`config.mk`:
```
export PLATFORM = ihp-sg13g2
export DESIGN_NAME = lsu_byte_seq
export DESIGN_NICKNAME = d
export VERILOG_FILES = /design/src/rtl/lsu_pkg.sv /design/src/rtl/lsu_sext.sv /design/src/rtl/lsu_byte_seq.sv
export SDC_FILE = /design/constraint.sdc
export NUM_CORES = 1
export LEC_CHECK = 0
export ABC_AREA = 1
export BUFFER_PORTS_ARGS = -buffer_cell sg13g2_buf_4
export CORE_MARGIN = 20
export CORE_UTILIZATION = 48
export DETAILED_ROUTE_END_ITERATION = 8
export GPL_ROUTABILITY_DRIVEN = 0
export PLACE_DENSITY = 0.75
export SKIP_CTS_REPAIR_TIMING = 1
export SLEW_MARGIN = 20
export SYNTH_ARGS = -nofsm -noshare
export SYNTH_HDL_FRONTEND = slang
export SYNTH_HIERARCHICAL = 1
export SYNTH_SLANG_ARGS = --single-unit
```
`constraint.sdc`:
```
create_clock -name clk -period 1.5 [get_ports clk]
set_input_delay 0.225 -clock clk [delete_from_list [all_inputs] [get_ports clk]]
set_output_delay 0.225 -clock clk [all_outputs]
set_load 0.01 [all_outputs]
```
`src/rtl/lsu_pkg.sv`:
```
// Shared types and helpers for the byte-serialising load/store unit.
package lsu_pkg;

  typedef enum logic [1:0] {
    DT_WORD = 2'b00,
    DT_BYTE = 2'b01,
    DT_HALF = 2'b10,
    DT_RSVD = 2'b11
  } data_type_t;

  typedef enum logic [1:0] {
    IDLE,
    XFER,
    RESP
  } lsu_state_t;

  function automatic logic [2:0] bytes_for(input data_type_t t);
    case (t)
      DT_WORD: return 3'd4;
      DT_HALF: return 3'd2;
      default: return 3'd1;
    endcase
  endfunction

  // Natural alignment: halves on even addresses, words on multiples of four.
  function automatic logic misaligned(input data_type_t t, input logic [1:0] a);
    case (t)
      DT_HALF: return a[0];
      DT_WORD: return (a != 2'b00);
      default: return 1'b0;
    endcase
  endfunction

endpackage

```
`src/rtl/lsu_sext.sv`:
```
// Combinational size/sign extender turning the byte accumulator into CPU load data.
module lsu_sext
  import lsu_pkg::*;
#(
  parameter int DATA_WIDTH = 32,
  parameter int BYTE_WIDTH = 8
) (
  input  data_type_t            i_type,
  input  logic [DATA_WIDTH-1:0] i_acc,
  input  logic                  i_zero,
  output logic [DATA_WIDTH-1:0] o_data
);

  localparam int HALF_WIDTH = 2 * BYTE_WIDTH;

  logic signed [BYTE_WIDTH-1:0] w_byte;
  logic signed [HALF_WIDTH-1:0] w_half;

  assign w_byte = $signed(i_acc[BYTE_WIDTH-1:0]);
  assign w_half = $signed(i_acc[HALF_WIDTH-1:0]);

  always_comb begin
    o_data = '0;
    if (!i_zero) begin
      case (i_type)
        DT_BYTE: o_data = {{(DATA_WIDTH-BYTE_WIDTH){w_byte[BYTE_WIDTH-1]}}, w_byte};
        DT_HALF: o_data = {{(DATA_WIDTH-HALF_WIDTH){w_half[HALF_WIDTH-1]}}, w_half};
        DT_WORD: o_data = i_acc;
        default: o_data = '0;
      endcase
    end
  end

endmodule

```
`src/rtl/lsu_byte_seq.sv`:
```
// Load/store initiator serialising word/half/byte accesses into one byte-wide memory cycle per clock.
// Optional build macro LSU_ALIGN_CHECK_EN rejects misaligned half/word requests with resp_err.
module lsu_byte_seq
  import lsu_pkg::*;
#(
  parameter int ADDRESS_WIDTH = 12,
  parameter int DATA_WIDTH    = 32,
  parameter int BYTE_WIDTH    = 8
) (
  input  logic                     clk,
  input  logic                     rst,
  input  logic                     req_valid,
  output logic                     req_ready,
  input  logic                     req_we,
  input  logic [1:0]               req_data_type,
  input  logic [ADDRESS_WIDTH-1:0] req_addr,
  input  logic [DATA_WIDTH-1:0]    req_wdata,
  output logic                     resp_valid,
  input  logic                     resp_ready,
  output logic [DATA_WIDTH-1:0]    resp_rdata,
  output logic                     resp_err,
  output logic                     mem_we,
  output logic [ADDRESS_WIDTH-1:0] mem_addr,
  output logic [BYTE_WIDTH-1:0]    mem_wdata,
  input  logic [BYTE_WIDTH-1:0]    mem_rdata
);

  localparam int NBYTES = DATA_WIDTH / BYTE_WIDTH;
  localparam int IDX_W  = $clog2(NBYTES);

  lsu_state_t             r_state;
  logic                   r_we;
  data_type_t             r_type;
  logic [DATA_WIDTH-1:0]  r_wdata;
  logic [DATA_WIDTH-1:0]  r_acc;
  logic [IDX_W-1:0]       r_idx;
  logic [IDX_W-1:0]       r_last;

  data_type_t             w_type;
  logic                   w_err;
  logic [IDX_W-1:0]       w_idx_nxt;
  logic                   w_zero;

  assign w_type    = data_type_t'(req_data_type);
  assign w_idx_nxt = r_idx + IDX_W'(1);

`ifdef LSU_ALIGN_CHECK_EN
  assign w_err = (w_type == DT_RSVD) || misaligned(w_type, req_addr[1:0]);
`else
  assign w_err = (w_type == DT_RSVD);
`endif

  always_ff @(posedge clk) begin
    if (rst) begin
      r_state    <= IDLE;
      req_ready  <= 1'b1;
      resp_valid <= 1'b0;
      resp_err   <= 1'b0;
      mem_we     <= 1'b0;
      mem_addr   <= '0;
      mem_wdata  <= '0;
      r_acc      <= '0;
      r_idx      <= '0;
      r_last     <= '0;
    end else begin
      case (r_state)
        IDLE: begin
          if (req_valid) begin
            r_we      <= req_we;
            r_type    <= w_type;
            r_wdata   <= req_wdata;
            r_idx     <= '0;
            r_last    <= IDX_W'(bytes_for(w_type) - 3'd1);
            req_ready <= 1'b0;
            if (w_err) begin
              r_state    <= RESP;
              resp_valid <= 1'b1;
              resp_err   <= 1'b1;
            end else begin
              // First memory cycle is presented straight from the request.
              r_state   <= XFER;
              mem_we    <= req_we;
              mem_addr  <= req_addr;
              mem_wdata <= req_wdata[BYTE_WIDTH-1:0];
            end
          end
        end
        XFER: begin
          if (!r_we) r_acc[int'(r_idx)*BYTE_WIDTH +: BYTE_WIDTH] <= mem_rdata;
          if (r_idx == r_last) begin
            r_state    <= RESP;
            resp_valid <= 1'b1;
            mem_we     <= 1'b0;
            mem_addr   <= '0;
            mem_wdata  <= '0;
          end else begin
            // Address counter wraps naturally at the top of the region.
            r_idx     <= w_idx_nxt;
            mem_addr  <= mem_addr + ADDRESS_WIDTH'(1);
            mem_wdata <= r_wdata[int'(w_idx_nxt)*BYTE_WIDTH +: BYTE_WIDTH];
          end
        end
        RESP: begin
          if (resp_ready) begin
            r_state    <= IDLE;
            resp_valid <= 1'b0;
            resp_err   <= 1'b0;
            req_ready  <= 1'b1;
            r_acc      <= '0;
          end
        end
        default: begin
          r_state   <= IDLE;
          req_ready <= 1'b1;
        end
      endcase
    end
  end

  assign w_zero = !resp_valid || r_we || resp_err;

  lsu_sext #(
    .DATA_WIDTH(DATA_WIDTH),
    .BYTE_WIDTH(BYTE_WIDTH)
  ) u_sext (
    .i_type (r_type),
    .i_acc  (r_acc),
    .i_zero (w_zero),
    .o_data (resp_rdata)
  );

endmodule

```
== Yosys cells after proc, flatten, opt, wreduce, memory -nomap -nowiden ==
Index checks and enable logic that the tools add are counted.
Word-level totals
  register bits after elaboration: 97
  input bits: 59
  output and inout bits: 56
  logic and storage cells: 95
Operators by class
  add/subtract/negate cells: 4
  eq/ne operators: 14
  shift-type cells: 3
  multiplexer cells: 39
  bitwise gates (word level): 2
  reductions and logical operators: 20
Operators with widths (count)
  32-bit two-way mux: 3
  32-bit case mux with 3 select lines: 1
  32-bit case mux with 2 select lines: 1
  12-bit two-way mux: 3
  5-bit negation with 33-bit output: 1
  8-bit by 33-bit variable shift with 32-bit output, first input constant: 1
  8-bit by 33-bit indexed part select with 32-bit output: 1
  32-bit bitwise mux: 1
  32-bit by 6-bit indexed part select with 8-bit output: 1
  8-bit two-way mux: 3
  12-bit case mux with 2 select lines: 1
  2-bit two-way mux: 9
  3-bit AND reduction: 6
  8-bit case mux with 2 select lines: 1
  2-bit inequality test, second input constant: 7
  12-bit by 1-bit adder with 12-bit output, second input constant: 1
  1-bit two-way mux: 9
  2-bit equality test, second input constant: 4
  2-bit case mux with 2 select lines: 2
  4-bit AND reduction: 2
  2-bit zero test: 3
  1-bit case mux with 3 select lines: 2
  2-bit case mux with 3 select lines: 1
  2-bit nonzero test: 3
  other kinds (11): 15

== Longest topological paths before layout ==
Gate-level depths: netlist of run 1.
  depth after elaboration: 6
  depth in mapped cells: 10
  depth with buffers taken out: 9

== By module ==
The synthesis of run 1 kept the hierarchy.
Modules (own cells, without submodules)
  lsu_byte_seq: times used 1, cells an instance 448, area an instance 8041.4 sq um, seq. area each 4751.9 sq um
  lsu_sext: times used 1, cells an instance 72, area an instance 689.5 sq um, seq. area each 0.0 sq um

== Least setup slack after synthesis of run 1 ==
OpenSTA, ideal clock, no wires.
  path kind: reg2reg
  from: register mem_addr[0]
  to: register mem_addr[11]
  library setup time: 0.124 ns
  data arrival time: 1.036 ns
  required time: 1.376 ns
  slack: 0.341 ns
  stages on the path, launching flop included: 9
  path buffers: 0
  period minus slack after synthesis: 1.159 ns
  cells stage by stage: dfrbpq_1 -> nand2_2 -> nor3_2 -> nand4_1 -> nor3_2 -> nand3_1 -> nand2b_2 -> nand3_1 -> a21oi_1
Between the ends
  word-level cells in the longest chain between the ends: 3
Ends and longest elaborated chain
  from (decl): line lsu_byte_seq.sv:23  | output logic [ADDRESS_WIDTH-1:0] mem_addr,
  from (signal assigned): line lsu_byte_seq.sv:83  | mem_addr <= req_addr;
  from (signal assigned): line lsu_byte_seq.sv:99  | mem_addr <= mem_addr + ADDRESS_WIDTH'(1);
  12-bit by 1-bit adder with 12-bit output: line lsu_byte_seq.sv:99
  12-bit two-way mux: line lsu_byte_seq.sv:90  | if (r_idx == r_last) begin
  12-bit case mux with 2 select lines: line lsu_byte_seq.sv:66  | case (r_state)
No other way between the ends.
A chain may end at the register's enable or synchronous reset.

== Final worst setup path of run 1 ==
  from: register r_we
  to: output port resp_rdata[11]
Between the ends
  word-level cells in the longest chain between the ends: 3
Ends and longest elaborated chain
  from (decl): line lsu_byte_seq.sv:32  | logic r_we;
  from (signal assigned): line lsu_byte_seq.sv:69  | r_we <= req_we;
  1-bit logical OR (2 in series): line lsu_byte_seq.sv:120  | assign w_zero = !resp_valid || r_we || resp_err;
  via w_zero: line lsu_byte_seq.sv:42  | logic w_zero;
  32-bit two-way mux: line lsu_sext.sv:24  | if (!i_zero) begin
  to (decl): line lsu_byte_seq.sv:20  | output logic [DATA_WIDTH-1:0] resp_rdata,
The timed path passes the listed nets, and every way through them passes these cells.

==> impl_metrics.py, run 1 <==
metrics = {
    "power": {
        "power.leakage_nw": 427,
        "swShare_pct": 25.9,
        "p_seq_share_pct": 57.6,
        "internal_power_mw": 6.34,
        "vdd_drop_max_mv": 12.4,
        "clock_power_share_pct": 17.6,
        "power_density_mw_per_mm2": 733,
        "pwr-share-comb_pct": 24.9,
        "power_switching_mw": 2.22,
    },
    "route": {
        "initialDrtViolationCount": 208,
        "dr.pass1.iters": 4,
        "route.detailed.drc": 0,
        "routed_wl_mm": 19.2,
        "drt-vias-per-instance": 5.61,
        "num_vias": 4373,
        "drtAntennaViolNets": 0,
        "wl_per_cell_um": 24.6,
    },
    "floorplan": {
        "tapCellCount": 0,
        "initial_core_util_pct": 50.6,
        "rows": 34,
        "ios": 115,
        "die_area_mm2": 0.0306,
        "core_area_mm2": 0.0173,
        "die_x_um": 175,
        "fp.dieH_um": 175,
    },
    "sta": {
        "holdWs_ns": 0.0453,
        "maxSlewViolCount": 0,
        "grt_setup_unrepaired": "no",
        "finalSetupTns_ns": 0,
        "finalHoldViolCount": 0,
        "finClkSkew_ns": 0.00426,
        "final.period_utilization_pct": 92.2,
        "period_needed_ns": 1.38,
        "setup-violations-final": 0,
        "drv_fanout": 1,
        "tightest_slew_ns": 0.427,
        "max_freq_mhz": 723,
        "relSlewSlack_pct": 83.0,
    },
    "critical_path": {
        "arrival_ns": 1.16,
        "cp_common_cell": "buf_4",
        "slowest_delay_ns": 0.17,
        "critPathSlowestCell": "dfrbpq_1",
        "critPathTopFamily": "buffers and inverters",
        "path_buf_inv": 4,
        "path_cells": "inv_1 -> nand3b_1 -> buf_4 -> buf_2 -> a21oi_1 -> buf_4",
        "critPathMaxFanout": 8,
        "criticalPathCategory": "reg -> out",
        "cp_data_required_time_ns": 1.27,
        "startpoint_type": "flip-flop",
        "cp-end-kind": "primary output",
    },
    "finish": {
        "diodes": 0,
        "syn_to_final_growth_pct": 33.5,
        "drive_gt1_share_pct": 20.9,
        "nNetsFinal": 825,
        "n_fill_cell": 842,
        "multi_input_area_mm2": 0.00345,
        "seq_area_mm2": 0.00476,
    },
    "yosys": {
        "synth_top_area_cell": "dfrbpq_1",
        "synth_ff_type": "dfrbpq_1",
        "yosys_warnings": 4,
        "synth_area_per_cell_um2": 16.8,
        "ys_ff_latch": 97,
        "seq_area_frac_synth_pct": 54.4,
        "synth_top_area_share_pct": 54.4,
        "synth_area_leaders": "dfrbpq_1 54%, a22oi_1 6.0%, nand2_1 5.2%",
        "synth.most_common_cell": "dfrbpq_1",
        "synthDistinctLibCells": 31,
        "synth_common_cells": "97 x dfrbpq_1, 63 x nand2_1, 54 x nor2_1",
        "syn_inst": 520,
        "netlist_area_mm2": 0.00873,
    },
    "grt": {
        "grt_max_degree": 17,
        "grt_util_all_layers_pct": 8.49,
        "grt_overflow": 0,
        "grt_pass1_vias": 4485,
        "grt_pass1_wl_mm": 29.8,
        "antenna_found_initial": 0,
    },
    "place": {
        "port_buffers": 114,
        "post-dp-hpwl_mm": 15.5,
    },
    "status": {
        "failed_checks": "fanout limit",
        "status": "complete, but fails checks",
    },
    "clock_tree": {
        "cts-root-buf": "buf_4",
        "insertion_delay_ns": 0.34,
        "cts_buffer_depth": 2,
        "cts_sinks": 97,
        "cts_buffers": 17,
        "cts_tree": "done",
        "htree_num_levels": 4,
        "clk_pin_slew_ns": 0.04,
    },
    "worst_hold_path": {
        "hold_class": "in -> reg",
    },
    "run": {
        "cap_violations": 0,
    },
}
-- routing by layer --
metal   routed length (um)  up-vias  track usage (%)
Metal1                   -     2286                -
Metal2               10200     1964             21.8
Metal3                8390      123             13.0
Metal4                 620        0            0.176
Metal5                   0        -                0
-- worst register-to-register path: stages, from the launching register on --
cell and delay, ns:
dfrbpq_1 0.24, nand2_2 0.10, nor3_2 0.13, nand4_1 0.18, nor3_2 0.17, nand3_1 0.16, nand2b_2 0.05, nand3_1 0.09
a21oi_1 0.09
-- layout make-up --
cell class,instances,area share [%]
clock inverters,15,0.700
inverters,38,1.85
flip-flops and latches,97,40.8
clock buffers,17,3.36
tie cells,97,6.04
multi-input cells,349,29.6
repair buffers,166,17.7
-- cell usage in the layout (no fill, tap or decap) --
master and instances:
nor2b_1 17, nor2_1 54, dfrbpq_2 2, tiehi 97
inv_1 50, a221oi_1 13, dfrbpq_1 95, buf_1 43
nor3_2 2, inv_4 1, o21ai_1 39, a21oi_2 10
nand3b_1 2, buf_2 7, nand2_2 3, a21o_1 1
nand2_1 63, inv_2 2, nor3_1 1, nand2b_2 1
nand2b_1 6, mux2_1 24, a21oi_1 43, buf_4 117
nor2_2 2, a22oi_1 48, xor2_1 1, xnor2_1 3
nand4_1 2, buf_8 16, and3_1 1, nand3_1 13
-- power groups by stage --
stage	sequential, mW	clock, mW	combinational [mW]
global placement	4.94	0	2.04
global route	4.99	1.62	2.35
detailed placement	4.96	0	2.10
floorplan	4.86	0	1.32
finish	4.92	1.50	2.13
CTS	4.92	1.53	2.11
-- state kept, by name, indices dropped and copies added (netlist names) --
name / flops
r_acc: 32
r_wdata: 32
mem_addr: 12
mem_wdata: 8
r_idx: 2
r_last: 2
r_state: 2
r_type: 2
mem_we: 1
r_we: 1
req_ready: 1
resp_err: 1
resp_valid: 1
-- stage by stage --
stage / power (mW) / setup slack (ns) / std cells / utilization [%] / instance area, um^2
finish: 8.55 / 0.118 / 779 / 67.5 / 11700
global route: 8.97 / 0.00303 / 779 / 67.5 / 11700
global placement: 6.97 / 0.265 / 744 / 64.5 / 11100
CTS: 8.56 / -0.0693 / 776 / 67.2 / 11600
floorplan: 6.19 / 0.341 / 616 / - / 9430
detailed placement: 7.06 / 0.163 / 744 / 64.5 / 11100
-- cell families (layout without fill, tap and decap cells) --
kind of cell    count (synthesis)  count (layout)  share of synthesized area [%]
simple gates                  167             167                           15.4
flops                          97              97                           54.4
mux                            24              24                           4.99
compound gates                154             154                           18.5
buf+inv                        73             236                           5.96
other cells                     1              97                         0.0831
xor+xnor                        4               4                          0.665
-- worst paths after layout --
path | from | end | slack [ns] | cells past startpoint
setup / recovery | r_we$_DFFE_PP_ | resp_rdata[11] | 0.12 | 6
hold / removal | rst | resp_err$_SDFFE_PP0P_ | 0.05 | 2
setup reg to reg | mem_addr[0]$_SDFFE_PP0P_ | mem_addr[11]$_SDFFE_PP0P_ | 0.17 | 8
hold reg to reg | r_wdata[7]$_DFFE_PP_ | r_wdata[7]$_DFFE_PP_ | 0.30 | 2
Power figures use the tool's default switching activity.
==> inputs of run 2 (changes only) <==
PLACE_DENSITY = 0.78   (was 0.75)
clock period = 1.2 ns   (was 1.5 ns; I/O delays follow)
==> run 2 against run 1 <==
- the run ends with fanout limit, setup timing unresolved
- non-clock buffer count increased by 43
- critical path depth unchanged
- via count increased by 1.6%
- routed wire length increased by 1.8%
- clock skew increased by 0.0046 ns
- global-route usage decreased by 0.074 points
- register-to-register slack got worse by 0.22 ns
- clock-buffer cell count unchanged
- combinational power increased by 49%
- worst hold slack got worse by 0.026 ns
- sequential share of layout area decreased by 2.3 points
- largest cell class unchanged
==> impl_metrics.py, run 2 (same netlist as run 1, synthesis figures left out) <==
metrics = {
    "finish": {
        "syn_to_final_growth_pct": 41.8,
        "reg_top3": "r_acc (32), r_wdata (32), mem_addr (12)",
        "final_common_cell": "buf_4",
        "diodes": 0,
        "nNetsFinal": 868,
        "final_cell_mix": "119 x buf_4, 97 x tiehi, 89 x dfrbpq_1",
        "postLayoutCoreUtil_pct": 71.7,
        "drive_gt1_share_pct": 26.9,
        "final_area_mm2": 0.0124,
    },
    "critical_path": {
        "critPathMaxFanout": 8,
        "startpoint_type": "flip-flop",
        "arrival_ns": 1.18,
        "criticalPathCategory": "reg -> out",
        "cp_data_required_time_ns": 1.02,
        "cp-end-kind": "primary output",
    },
    "status": {
        "failed_checks": "fanout limit, setup timing",
        "status": "complete, but fails checks",
    },
    "grt": {
        "grt_max_degree": 17,
        "grt_pass1_vias": 4537,
        "antenna_found_initial": 0,
        "grt_overflow": 0,
        "grt_pass1_wl_mm": 29.9,
        "grt_util_all_layers_pct": 8.42,
    },
    "power": {
        "power_density_mw_per_mm2": 903,
        "vdd_drop_max_mv": 19.6,
        "power.leakage_nw": 396,
        "total_power_mw": 11.2,
    },
    "floorplan": {
        "tapCellCount": 0,
        "ios": 115,
        "fp.dieH_um": 175,
        "die_x_um": 175,
        "core_area_mm2": 0.0173,
        "die_area_mm2": 0.0306,
        "initial_core_util_pct": 50.6,
        "rows": 34,
    },
    "route": {
        "drtAntennaViolNets": 0,
        "dr.pass1.iters": 4,
        "drt-vias-per-instance": 5.40,
        "route.detailed.drc": 0,
        "wl_per_cell_um": 23.7,
        "initialDrtViolationCount": 168,
        "wl_metal3_mm": 8.43,
        "drt-metal2-wl_mm": 10.4,
        "dr_wl_metal4_um": 675,
        "routed_wl_mm": 19.5,
        "num_vias": 4442,
    },
    "sta": {
        "period_needed_ns": 1.36,
        "grt_setup_unrepaired": "yes",
        "maxSlewViolCount": 0,
        "finalHoldViolCount": 0,
        "final.period_utilization_pct": 113,
        "max_freq_mhz": 737,
        "finClkSkew_ns": 0.00888,
        "finalSetupTns_ns": -4.18,
        "relSlewSlack_pct": 92.4,
        "drv_fanout": 1,
        "setup-violations-final": 33,
        "tightest_slew_ns": 0.191,
        "worst_slack_ns": -0.157,
    },
    "place": {
        "post-dp-hpwl_mm": 15.5,
        "placed_area_mm2": 0.0113,
        "port_buffers": 114,
        "dp_slack_ns": 0.0106,
    },
    "clock_tree": {
        "cts-root-buf": "buf_4",
        "cts_buffer_depth": 2,
        "cts_sinks": 97,
        "cts_buffers": 17,
        "htree_num_levels": 4,
        "insertion_delay_ns": 0.34,
        "cts_tree": "done",
        "clk_pin_slew_ns": 0.04,
    },
    "worst_hold_path": {
        "hold_class": "in -> reg",
    },
    "run": {
        "cap_violations": 0,
    },
}
==> run 2: final timing paths <==
| check | endpoint | depth (start not counted) | slack (ns) | start |
|---|---|---|---|---|
| max | resp_rdata[6] | 6 | -0.16 | r_we$_DFFE_PP_ |
| min | r_wdata[1]$_DFFE_PP_ | 3 | 0.02 | req_wdata[1] |
| max reg2reg | mem_addr[11]$_SDFFE_PP0P_ | 8 | -0.05 | mem_addr[0]$_SDFFE_PP0P_ |
| min reg2reg | r_wdata[5]$_DFFE_PP_ | 2 | 0.29 | r_wdata[5]$_DFFE_PP_ |
==> run 2: area by class of cell <==
| class | instances | area (um^2) |
|---|---|---|
| inverters | 38 | 221 |
| fillers | 804 | 4890 |
| tie cells | 97 | 704 |
| clock inverters | 15 | 81.6 |
| multi-input cells | 349 | 3530 |
| flip-flops and latches | 97 | 4770 |
| repair buffers | 209 | 2690 |
| clock buffers | 17 | 392 |
==> run 2: power by group <==
part	internal [mW]	switching, mW
Sequential	5.70	0.452
Combinational	1.57	1.60
Clock	1.04	0.813
Total	8.31	2.87
==> run 2: through the flow <==
step / cells / hold slack (ns)
finish: 822 / 0.0189
global route: 822 / -0.00353
CTS: 792 / 0.00311
detailed placement: 760 / 0.283
global placement: 760 / 0.278
floorplan: 616 / 0.268
==> run 2: routing by layer <==
layer / share of wire [%] / up-vias / track usage [%]
Metal1: - / 2368 / -
Metal2: 53 / 1962 / 21.1
Metal3: 43 / 112 / 13.3
Metal4: 3.5 / 0 / 0.132
Metal5: 0 / - / 0
==> run 2: worst max-delay path, stage by stage, from the launching register on <==
cell and delay, ns:
dfrbpq_1 0.17, inv_2 0.04, nand3b_1 0.13, buf_1 0.10, a21o_2 0.19, nor2b_1 0.08
buf_4 0.11
==> inputs of run 3 (changes only) <==
CORE_UTILIZATION = 29   (was 48)
PLACE_DENSITY = 0.52   (was 0.78)
RECOVER_POWER = 50   (was not set)
SETUP_SLACK_MARGIN = 0.05   (was not set)
==> run 3 against run 2 <==
- the run still ends with fanout limit, setup timing unresolved
- total power up 12%
- core utilization down 27 points
- via count up 2.0%
- combinational power up 6.9%
- global-route usage down 2.2 points
- fmax up 0.70%
- sequential power about the same
- highest routed layer unchanged
==> impl_metrics.py, run 3 (same netlist as run 1, synthesis figures left out) <==
metrics = {
    "sta": {
        "finClkSkew_ns": 0.00628,
        "period_needed_ns": 1.35,
        "finalSetupTns_ns": -2.06,
        "holdWs_ns": 0.0398,
        "final.period_utilization_pct": 112,
        "setup-violations-final": 32,
        "worst_slack_ns": -0.148,
        "tightest_slew_ns": 0.224,
        "max_freq_mhz": 742,
        "finalHoldViolCount": 0,
        "grt_setup_unrepaired": "yes",
        "relSlewSlack_pct": 91.1,
        "drv_fanout": 1,
        "maxSlewViolCount": 0,
    },
    "place": {
        "post-dp-hpwl_mm": 16.8,
        "placed_area_mm2": 0.0114,
        "port_buffers": 114,
    },
    "status": {
        "status": "complete, but fails checks",
        "failed_checks": "fanout limit, setup timing",
    },
    "route": {
        "route.detailed.drc": 0,
        "num_vias": 4532,
        "drt-vias-per-instance": 5.33,
        "routed_wl_mm": 21.3,
        "dr.pass1.iters": 4,
        "drtAntennaViolNets": 0,
        "initialDrtViolationCount": 193,
        "wl_per_cell_um": 25.1,
    },
    "floorplan": {
        "initial_core_util_pct": 29.6,
        "ios": 115,
        "die_x_um": 214,
        "die_area_mm2": 0.0456,
        "core_area_mm2": 0.0295,
        "rows": 45,
        "tapCellCount": 0,
        "fp.dieH_um": 214,
    },
    "finish": {
        "diodes": 0,
        "drive_gt1_share_pct": 26.2,
        "final_common_cell": "tiehi",
        "nNetsFinal": 896,
        "final_area_mm2": 0.0132,
        "syn_to_final_growth_pct": 51.0,
        "final_cell_mix": "97 x tiehi, 88 x dfrbpq_1, 85 x buf_4",
        "reg_top3": "r_acc (32), r_wdata (32), mem_addr (12)",
    },
    "clock_tree": {
        "cts_buffer_depth": 2,
        "cts_buffers": 17,
        "insertion_delay_ns": 0.30,
        "cts_sinks": 97,
        "cts_tree": "done",
        "htree_num_levels": 4,
        "cts-root-buf": "buf_8",
        "clk_pin_slew_ns": 0.03,
    },
    "grt": {
        "grt_pass1_wl_mm": 31.7,
        "grt_util_all_layers_pct": 6.20,
        "antenna_found_initial": 0,
        "grt_pass1_vias": 4743,
        "grt_overflow": 0,
        "grt_max_degree": 17,
    },
    "worst_hold_path": {
        "hp-start": "rst",
        "hold_class": "in -> reg",
    },
    "critical_path": {
        "startpoint_type": "flip-flop",
        "critPathLaunch": "resp_err$_SDFFE_PP0P_",
        "arrival_ns": 1.17,
        "cp_data_required_time_ns": 1.02,
        "cp-end-kind": "primary output",
        "r2r_start": "mem_addr[0]$_SDFFE_PP0P_",
        "criticalPathCategory": "reg -> out",
        "rrSetupSlack_ns": 0.01,
        "critPathMaxFanout": 7,
    },
    "power": {
        "power_density_mw_per_mm2": 953,
        "vdd_drop_max_mv": 12.8,
        "power.leakage_nw": 1100,
    },
    "run": {
        "cap_violations": 0,
    },
}
[run 3: worst paths after layout]
kind,end,depth (start not counted)
worst max-delay path,resp_rdata[26],6
worst min-delay path,r_acc[16]$_SDFFE_PP0P_,2
worst max register to register,mem_addr[11]$_SDFFE_PP0P_,8
worst min register to register,r_wdata[6]$_DFFE_PP_,2
[run 3: power by group]
group          switching (mW)  internal [mW]
logic                    1.69           1.70
clock network            1.01           2.03
registers               0.430           5.71
[run 3: routing by layer]
layer / routed length [um] / global-route usage [%]
Metal2: 11200 / 14.8
Metal3: 9830 / 10.5
Metal4: 269 / 0
Metal5: 0 / 0
[run 3: area by class of cell]
| cell class | instances | area [um^2] |
|---|---|---|
| inverters | 38 | 236 |
| repair buffers | 237 | 3060 |
| clock inverters | 15 | 81.6 |
| tie cells | 97 | 704 |
| multi-input cells | 349 | 3590 |
| flip-flops and latches | 97 | 4770 |
| fillers | 1826 | 16300 |
| clock buffers | 17 | 749 |
[run 3: critical path, cell delays in order, from the launching register on]
cell and delay (ns):
dfrbpq_2 0.20, nand3b_1 0.17, buf_8 0.15, buf_1 0.09, buf_1 0.08, a21oi_2 0.07
buf_4 0.10
[run 3: through the flow]
stage | total power, mW | cells | worst slack [ns] | utilization, %
2_1_floorplan | 7.74 | 616 | 0.0624 | -
3_3_place_gp | 8.98 | 774 | 0.0300 | 38.8
3_5_place_dp | 9.02 | 774 | -0.0261 | 38.8
4_1_cts | 12.1 | 806 | -0.226 | 41.7
5_1_grt | 13.2 | 850 | -0.252 | 44.7
6_report | 12.6 | 850 | -0.148 | 44.7
